## src/rtl/fft2_out_serializer.sv

```systemverilog
// fft2_out_serializer: FIFO of butterfly pairs (in_valid/in_ready, x0_*/x1_*) serialized as x0 then x1 words (out_valid/out_ready, out_re/out_img/out_sel) with frame out_last, NaN/Inf out_special and sticky drop_err
module fft2_out_serializer #(
  parameter int DEPTH = 4,
  parameter int FRAME_PAIRS = 4
) (
  input  logic        clk,
  input  logic        rst,
  input  logic        in_valid,
  output logic        in_ready,
  input  logic [31:0] x0_re,
  input  logic [31:0] x0_img,
  input  logic [31:0] x1_re,
  input  logic [31:0] x1_img,
  output logic        out_valid,
  input  logic        out_ready,
  output logic [31:0] out_re,
  output logic [31:0] out_img,
  output logic        out_sel,
  output logic        out_last,
  output logic        out_special,
  output logic        drop_err
);
  localparam int AW = DEPTH > 1 ? $clog2(DEPTH) : 1;
  localparam int CW = $clog2(DEPTH + 1);
  localparam int FW = FRAME_PAIRS > 1 ? $clog2(FRAME_PAIRS) : 1;
  logic [127:0]  mem [DEPTH];
  logic [AW-1:0] wptr, rptr;
  logic [CW-1:0] count;
  logic [FW-1:0] fc;
  logic          ph, push, pop, fc_end;
  logic [63:0]   word;
  assign in_ready  = count != CW'(DEPTH);
  assign out_valid = count != '0;
  assign push      = in_valid && in_ready;
  assign pop       = out_valid && out_ready && ph;
  assign fc_end    = fc == FW'(FRAME_PAIRS - 1);
  assign word      = ph ? mem[rptr][63:0] : mem[rptr][127:64];
  always_comb begin
    out_re      = out_valid ? word[63:32] : '0;
    out_img     = out_valid ? word[31:0] : '0;
    out_sel     = ph;
    out_last    = out_valid && ph && fc_end;
    out_special = out_valid && (&out_re[30:23] || &out_img[30:23]);
  end
  always_ff @(posedge clk)
    if (push) mem[wptr] <= {x0_re, x0_img, x1_re, x1_img};
  always_ff @(posedge clk or posedge rst) begin
    if (rst) begin
      wptr     <= '0;
      rptr     <= '0;
      count    <= '0;
      fc       <= '0;
      ph       <= 1'b0;
      drop_err <= 1'b0;
    end else begin
      if (push) wptr <= wptr + 1'b1;
      if (out_valid && out_ready) ph <= !ph;
      if (pop) begin
        rptr <= rptr + 1'b1;
        fc   <= fc_end ? '0 : fc + 1'b1;
      end
      count <= count + CW'(push) - CW'(pop);
      if (in_valid && !in_ready) drop_err <= 1'b1;
    end
  end
endmodule

```

## config.mk

```make
export PLATFORM = asap7
export DESIGN_NAME = fft2_out_serializer
export DESIGN_NICKNAME = d
export VERILOG_FILES = /design/src/rtl/fft2_out_serializer.sv
export SDC_FILE = /design/constraint.sdc
export NUM_CORES = 1
export LEC_CHECK = 0
export BUFFER_PORTS_ARGS = -buffer_cell BUFx2_ASAP7_75t_R
export CORE_MARGIN = 1
export CORE_UTILIZATION = 45
export CORNER = BC
export CTS_BUF_LIST = BUFx16f_ASAP7_75t_R
export DETAILED_ROUTE_END_ITERATION = 8
export HOLD_SLACK_MARGIN = 15.0
export MAX_ROUTING_LAYER = M5
export PLACE_DENSITY = 0.63
export SLEW_MARGIN = 20
export SYNTH_ARGS = -nofsm -noshare
export SYNTH_HDL_FRONTEND = slang
export SYNTH_SLANG_ARGS = --single-unit
```

## constraint.sdc

```tcl
# times in ps, capacitances in fF
create_clock -name clk -period 590 [get_ports clk]
set_input_delay 29.5 -clock clk [delete_from_list [all_inputs] [get_ports clk]]
set_output_delay 29.5 -clock clk [all_outputs]
set_load 2 [all_outputs]
```

=== After elaboration in Yosys (flattened, before gate mapping) ===
Memory sizes are Yosys's and may differ from the RTL's.
Cells that the tools add are included.

* Register bits after elaboration: 11
* RAM bits: 512
* Input bits: 132
* Output and inout port bits: 70
* Word-level logic and storage cells: 33
* Memories kept: 1

* $add $sub $neg: 5
* Equality and inequality tests: 2
* Multiplexer cells: 6
* Reductions and logical operators: 13

{| class="wikitable"
|+ Memories
! name !! depth !! width !! read ports !! clocked after Yosys merged registers in !! wr ports !! line !! text
|-
| mem || 4 || 128 || 1 || 0 || 1 || 26 || <nowiki>logic [127:0] mem [DEPTH];</nowiki>
|}

{| class="wikitable"
|+ Operators with widths
! cell !! number
|-
| 2-to-1 mux 32 bit || 2
|-
| 2-to-1 mux 64 bit || 1
|-
| AND reduction 8 bit || 2
|-
| logical AND 1 bit || 7
|-
| adder 2 x 1 -> 2 bit (second input constant) || 3
|-
| adder 3 x 1 -> 3 bit || 1
|-
| inequality test 3 bit (second input constant) || 1
|-
| nonzero test 3 bit || 1
|-
| subtractor 3 x 1 -> 3 bit || 1
|-
| equality test 2 bit (second input constant) || 1
|-
| logical NOT 1 bit || 2
|-
| 2-to-1 mux 1 bit || 2
|-
| 2-to-1 mux 2 bit || 1
|-
| logical OR 1 bit || 1
|}

=== Longest topological paths before layout ===
Gate-level depths: netlist of run 1.
An unclocked memory read counts as a cell.

* Depth after elaboration: 6
* Mapped depth: 10
* Mapped depth without buffers: 8

=== Worst setup path before layout of run 1 ===
Ideal clock, no wire load.

* Path kind: reg2reg
* Start point: reg count[1]
* End point: reg count[2]
* Library setup time: 14.7 ps
* Arrival time: 221.1 ps
* Data required time: 575.3 ps
* Setup slack: 354.2 ps
* Cell stages (with the launch flop): 9
* Path buffers: 0
* Period minus slack after synthesis: 235.8 ps
* Path through: DFFASRHQNx1 -> NAND2x1 -> OR2x2 -> AND3x1 -> XNOR2x2 -> NOR2x1 -> FAx1 -> XNOR2x2 -> XNOR2x2

* Word-level cells in the longest chain between the ends: 4
* Elaborated cells on any way between the ends: 7
* Those cells by class: add/sub (2); eq/ne (1); reduce/logical (4)

{| class="wikitable"
|+ RTL lines
! item !! line !! text
|-
| from (decl) || 28 || <nowiki>logic [CW-1:0] count;</nowiki>
|-
| from (signal assigned) || 62 || <nowiki>count <= count + CW'(push) - CW'(pop);</nowiki>
|-
| inequality test 3 bit / nonzero test 3 bit (equally long branches) || 32, 33 ||
|-
| logical AND 1 bit, on equally long branches || 34, 35 ||
|-
| adder 3 x 1 -> 3 bit / logical AND 1 bit (equally long branches) || 62, 35 ||
|-
| subtractor 3 x 1 -> 3 bit * || 62 ||
|}

Every way passes the cells marked *; elsewhere a longest branch is shown, timed or not.
A chain may end at the register's enable or synchronous reset.

=== Worst setup path after layout of run 1 ===
* Start point: reg ph (netlist: out_sel)
* End point: out out_special

* Word-level cells in the longest chain between the ends: 5
* Elaborated cells on any way between the ends: 7
* Those cells by class: mux (3); reduce/logical (4)

{| class="wikitable"
|+ RTL lines
! item !! line !! text
|-
| from (decl) || 30 || <nowiki>logic ph, push, pop, fc_end;</nowiki>
|-
| from (signal assigned) || 57 || <nowiki>if (out_valid && out_ready) ph <= !ph;</nowiki>
|-
| 2-to-1 mux 64 bit * || 37 || <nowiki>assign word = ph ? mem[rptr][63:0] : mem[rptr][127:64];</nowiki>
|-
| 2-to-1 mux 32 bit, on equally long branches || 39, 40 ||
|-
| AND reduction 8 bit || 43 || <nowiki>out_special = out_valid && (&out_re[30:23] || &out_img[30:23]);</nowiki>
|-
| logical OR 1 bit * || 43 ||
|-
| logical AND 1 bit * || 43 ||
|-
| to (decl) || 20 || <nowiki>output logic out_special,</nowiki>
|}

Marked as above.

==> results of run 1 <==
[cell usage in the layout, fill, tap and decap left out, drive strengths merged, types with 9 or more instances in the layout]
cell       count
BUF          880
AO21         521
NOR2         517
DFFHQN       512
NAND2        271
INV          256
OA211        233
OR3          106
AND3          56
AND2          14
OR2           11
DFFASRHQN     11
TIEHI         11
AO33          10
OAI21          9
OA21           9
[registers in the layout, indices dropped and copies added, names as in the netlist]
| name | flops |
|---|---|
| count | 3 |
| drop_err | 1 |
| fc | 2 |
| mem | 512 |
| out_sel | 1 |
| rptr | 2 |
| wptr | 2 |
[where the power goes]
part	switching, mW	internal (mW)
Clock	0.484	0.507
Combinational	1.95	2.42
Sequential	0.563	2.63
[cell families (layout without fill, tap and decap cells)]
family,after synthesis,after routing
flip-flops,523,523
AO/OA/AOI/OAI,787,787
buffers and inverters,457,1137
XOR/XNOR,9,9
adder cells (fa/ha/maj),1,1
other,1,11
AND/OR/NAND/NOR,979,979
[worst max-delay path, cell delays in order, from the launching register on]
cell and delay [ps]:
DFFASRHQNx1 110, INVx2 63, BUFx3 56, AND2x2 42, AO32x1 23, OA211x2 26, AO22x2 21, BUFx2 16
[final cells by class]
cell class,instances,area (um2)
multi-input cells,1776,166
repair buffers,848,63.7
clock inverters,18,1.34
flip-flops and latches,523,153
inverters,239,10.5
well taps,258,7.52
fillers,4144,363
clock buffers,32,10.3
tie cells,11,0.481
[worst min path at each step]
stage	start	end	slack, ps	cells past startpoint
after floorplan	rst	count[0]$_DFF_PP0_	29	1
after global placement	drop_err$_DFFE_PP0P_	drop_err$_DFFE_PP0P_	37	1
after detailed placement	drop_err$_DFFE_PP0P_	drop_err$_DFFE_PP0P_	38	1
after CTS	out_ready	out_sel$_DFFE_PP0P_	-9	3
after global routing	x1_re[5]	mem[2][37]$_DFFE_PP_	15	5
final	x0_img[27]	mem[1][91]$_DFFE_PP_	19	5
[per-stage QoR]
| stage | power [mW] | setup slack [ps] | util | cells | hold WS (ps) |
|---|---|---|---|---|---|
| floorplan | 6.79 | 354 | - | 2767 | 29.1 |
| global placement | 7.25 | 172 | 0.458 | 3033 | 37.1 |
| detailed placement | 7.29 | 175 | 0.458 | 3033 | 37.6 |
| CTS | 8.55 | 102 | 0.531 | 3700 | -9.17 |
| global route | 8.85 | 81.7 | 0.533 | 3705 | 15.5 |
| finish | 8.56 | 101 | 0.533 | 3705 | 19.1 |
[metal layers]
metal,global-route usage,up-vias
M1,-,10384
M2,0.243,13929
M3,0.215,1000
M4,0.0141,159
M5,0.0162,0
M6,-,0
M7,-,-
==> run metrics, run 1 <==
largest family of logic cells by synthesized area simple AND/OR/NAND/NOR gates; final hold violations 0; setup_tns 0 ps; total track usage 0.131; arrival time at the worst endpoint 459 ps; worst relative slew slack 0.161; Period minus WS final 489 ps; # setup viols final 0; post-synthesis compound-gate area fraction 0.222; reg2reg path depth 8; Max Freq slightly above 2000 MHz; post-CTS sizing 0; VDD IR-drop max approximately 0.007 V; Max Cap Violations 0; Crit. End Element output pin; CP startpoint kind flip-flop; Initial Utilization 0.454; TritonCTS Sinks 523; Routed Antenna Nets 0; commonest register cell after synthesis DFFHQNx1; r2r endpoint count[2]$_DFF_PP0_; CP Launch Point out_sel$_DFFE_PP0P_; final layout net count 3,560; WL M3 3780 um; Synth-to-Final Area Change 17.4%; Port Buffers 201; crit share post-route 0.828; area post-placement 356 um2; via count 25,472; CTS tree built; TritonCTS Buffers 28; post-synthesis cell area 352 um2; Placeable Area 776 um2; Via density between 6 and 7; adder-cell area share of the yosys netlist 0.000579; design area about 410 um2; first-pass GRT wire length 12,100 um; Die H 30.0 um; xor and xnor area share after synthesis 0.00410; RSZ-0062 raised after global routing no; largest net degree at the start of global routing 125; post-synthesis cell type count 33; CTS root buf BUFx16f; M2 wire length 3200 um; Seq cells post-synth 523; Reg-to-Reg Start out_sel$_DFFE_PP0P_; DR iter-0 viols a little over 400; synthesized area per cell between 0.1 and 0.15 um2; status finished clean; row cnt 103; top-count cell post-synth NOR2x1; Synth area leaders DFFHQNx1, NOR2x1, AO21x1; Worst-Skew Late Latency 62 ps; cell taking the most area after synthesis DFFHQNx1; Worst Path Required 561 ps; grt ovf 0; top-level port count approximately 200; fraction of registers with async set or reset after synthesis 0.0210; HP Class input port to flip-flop; Yosys warning count 1; die footprint 899 um2; CTS HTree Levels 1; Leakage 249 nW; hold_buf cts 617; Post-CTS Setup Inserts 0; DRC viols 0; Final Skew 6.06 ps; Post-synth top cells NOR2x1, DFFHQNx1, AO21x1; fin. max-slew vios 0; number of global-route vias before repair 23,977; placer congestion estimate 0.572; Post-Synthesis Cells 2,757; DR WL/cell 2.07 um; kind of critical path flip-flop to output pin; top-area cell type share of the netlist area 0.424; Clock Path Buffers 3; Reg clk slew, reported paths 18 ps; worst-margin pin slew 269 ps; dpl hpwl 4430 um; PwrDens 20,700 nW/um2; Die Wd 30.0 um; top sig layer M5; Post-Route WL 7680 um; Setup crit end out_special; worst-path fanout max 45; routed wl M4 513 um; drt first pass iters 4; simple-gate share of the synthesized area 0.243; Diodes inserted 0; share of layout cells above drive strength 1 0.373; worst reg-to-reg setup slack roughly 180 ps; sequential cell area fraction in the yosys report 0.435
(Power assumes the default switching activity.)
==> inputs of run 2 (changes only) <==
ABC_AREA = 1   (was default)
clock period = 475 ps   (was 590 ps; I/O delays follow)
==> run 2 against run 1 <==
  * Clock power up 25%
  * Clock skew increased by 2.0 ps
  * Worst setup slack got worse by 49 ps
  * Highest routed layer unchanged
  * Clock-buffer cell count unchanged
  * Cell count rose by 2.1%
  * Via count is 1.8% higher
  * Sequential power increased by 20%
  * Worst hold slack improved by 0.87 ps
  * Register-to-register slack worse by 28 ps
  * Wire length grew 2.6%
  * Largest power group unchanged
  * Die area increased by 1.4%
==> run metrics, run 2 <==
Synth-to-Final Area Change 19.1%; internal power 6.60 mW (+19%); Switching Fraction 0.368 (+0.0178); Via density 6.86 (-0.28%); setup_tns 0 ps (unchanged); Reg power frac 0.366 (-0.007); CTS tree built; Post-synth top cells NAND2x1, DFFHQNx1, NOR2x1; sequential cell area fraction in the yosys report 0.429 (-0.00639); Reg-to-Reg Start count[1]$_DFF_PP0_; fraction of registers with async set or reset after synthesis 0.0210 (unchanged); row cnt 104 (+0.97%); top-area cell type share of the netlist area 0.417 (-0.00622); clock share of power 0.119 (+0.003); Post-Synthesis Cells 2,764 (+0.25%); CP startpoint kind flip-flop; placer congestion estimate 0.624 (+8.9%); die footprint 912 um2 (+1.4%); Top reg by flops mem; CTS root buf BUFx16f; Port Buffers 201 (unchanged); Post-Route WL 7880 um (+2.6%); TritonCTS Sinks 523 (unchanged); most common cell after layout, fill and taps aside BUFx2; final design utilization 0.539 (+0.00648); HP Class input port to flip-flop; DRC viols 0 (unchanged); PnR worst setup slack 51.8 ps (-49.5 ps); Final Skew 8.08 ps (+2.02 ps); total track usage 0.133 (+0.00202); status finished clean; Synth area leaders DFFHQNx1, NAND2x1, NOR2x1; fin. max-slew vios 0 (unchanged); number of global-route vias before repair 24,518 (+2.3%); largest net degree at the start of global routing 250 (+100%); Die H 30.2 um (+0.69%); Crit. End Element output pin; crit share post-route 0.891; post-synthesis cell area 358 um2 (+1.5%); VDD IR-drop max 0.0103 V (+47%); top-level port count 202 (unchanged); Regs by FF count mem (512), count (3); Max Freq roughly 2400 MHz; drt first pass iters 4 (unchanged); via count 25,936 (+1.8%); first-pass GRT wire length 12,300 um (+1.7%); most frequent cells in the layout BUFx2, NAND2x1, DFFHQNx1; Placeable Area 790 um2 (+1.8%); # setup viols final 0 (unchanged); cell taking the most area after synthesis DFFHQNx1; area post-placement 365 um2 (+2.6%); DR WL/cell 2.08 um (+0.46%); worst-path fanout max 99 (+120%); Max Cap Violations 0 (unchanged); FILL cells 4,104 (-0.97%); Period minus WS final about 420 ps; Initial Utilization 0.453 (-0.00117); arrival time at the worst endpoint 399 ps (-60 ps); design area 426 um2 (+3.0%); hold_buf cts 626 (+1.5%); Clock Path Buffers 3 (unchanged); flip-flop count of the largest register after layout 512 (unchanged); Leakage 252 nW (+1.2%); CTS HTree Levels 1 (unchanged); Hold WS 19.9 ps (+0.871 ps); RSZ-0062 raised after global routing no; Seq cells post-synth 523 (unchanged); Post-CTS Setup Inserts 0 (unchanged); Diodes inserted 0 (unchanged); pre-CTS WS 166 ps (-9.30 ps); Reg clk slew, reported paths 14 ps (-4 ps); Tot Pwr 10.5 mW (+22%); PwrDens 24,500 nW/um2 (+19%); DR iter-0 viols 506 (+25%); Post-Layout Cell Count 3,783 (+2.1%); Yosys warning count 1 (unchanged); CP Launch Point rptr[0]$_DFFE_PP0P_; top-count cell post-synth NAND2x1; hold path start x0_img[1]; final hold violations 0 (unchanged); post-CTS sizing 0 (unchanged); placed insts 3,066 (+1.1%); Comb power frac 0.515 (+0.004); Psw 3.85 mW (+28%); post-synthesis cell type count 31 (-6.1%); TritonCTS Buffers 28 (unchanged); kind of critical path flip-flop to output pin; synthesized area per cell 0.129 um2 (+1.2%); Worst-Skew Late Latency 66 ps (+4 ps); worst-margin pin slew 239 ps (-29.9 ps); commonest register cell after synthesis DFFHQNx1; grt ovf 0 (unchanged); Worst Path Required 451 ps (-109 ps); dpl hpwl 4810 um (+8.7%); worst relative slew slack 0.254 (+0.0935); Routed Antenna Nets 0 (unchanged); final layout net count 3,634 (+2.1%); share of layout cells above drive strength 1 0.387 (+0.0133); Die Wd 30.2 um (+0.69%)
==> run 2: cell types whose count changed after synthesis, sizes merged, moves of 57 or more <==
cell	change
AO21	-199
AO32	+95
INV	-57
NAND2	+276
NOR2	-153
OA21	+257
OA211	-233
OR3	-104
==> run 2: power groups by stage <==
stage	clock [mW]	combinational (mW)	sequential, mW
2_1_floorplan	0	4.30	3.82
3_3_place_gp	0	4.92	3.87
3_5_place_dp	0	4.94	3.88
4_1_cts	1.26	5.31	3.82
5_1_grt	1.30	5.62	3.87
6_report	1.24	5.39	3.82
==> run 2: cells by family (layout without fill, tap and decap cells) <==
| group | Yosys count | count (layout) | share of synthesized area |
|---|---|---|---|
| simple gates | 983 | 983 | 0.241 |
| compound gates | 852 | 852 | 0.245 |
| flops | 523 | 523 | 0.429 |
| buf+inv | 394 | 1142 | 0.0799 |
| xor+xnor | 10 | 10 | 0.00448 |
| fa+ha+maj | 1 | 1 | 0.000571 |
| other cells | 1 | 11 | 0.000122 |
==> run 2: worst paths after layout <==
path	slack (ps)	to	cells past startpoint
max	52	out_special	11
max reg2reg	148	mem[0][11]$_DFFE_PP_	8
min	20	mem[2][65]$_DFFE_PP_	5
min reg2reg	45	mem[0][92]$_DFFE_PP_	2
max in group asynchronous	429	rptr[1]$_DFFE_PP0P_	7
min in group asynchronous	24	out_sel$_DFFE_PP0P_	7
==> run 2: routing by layer <==
layer | vias to the layer above | global-route usage | routed length [um]
M3 | 1131 | 0.217 | 3850
M5 | 0 | 0.0137 | 151
M6 | 0 | - | 0
M4 | 155 | 0.0199 | 578
M1 | 10473 | - | -
M2 | 14177 | 0.245 | 3290
M7 | - | - | 0
==> run 2: worst max-delay path, stage by stage, from the launching register on <==
cell,delay (ps)
DFFASRHQNx1,55
BUFx24,31
BUFx24,32
AND2x2,49
NOR2x1,10
OAI21x1,10
NAND2x1,20
NAND2x1,9
NOR2x1,9
NAND2x1,10
NAND2x1,9
BUFx2,15
==> run 2: cell type report <==
type,instances,area [um2],area share
Sequential cell,523,153,0.360
Tie cell,11,0.481,0.00113
Clock buffer,32,10.3,0.0241
Inverter,182,8.15,0.0191
Clock inverter,19,1.30,0.00305
Timing Repair Buffer,909,69.0,0.162
Multi-Input combinational cell,1846,176,0.412
Tap cell,261,7.61,0.0179
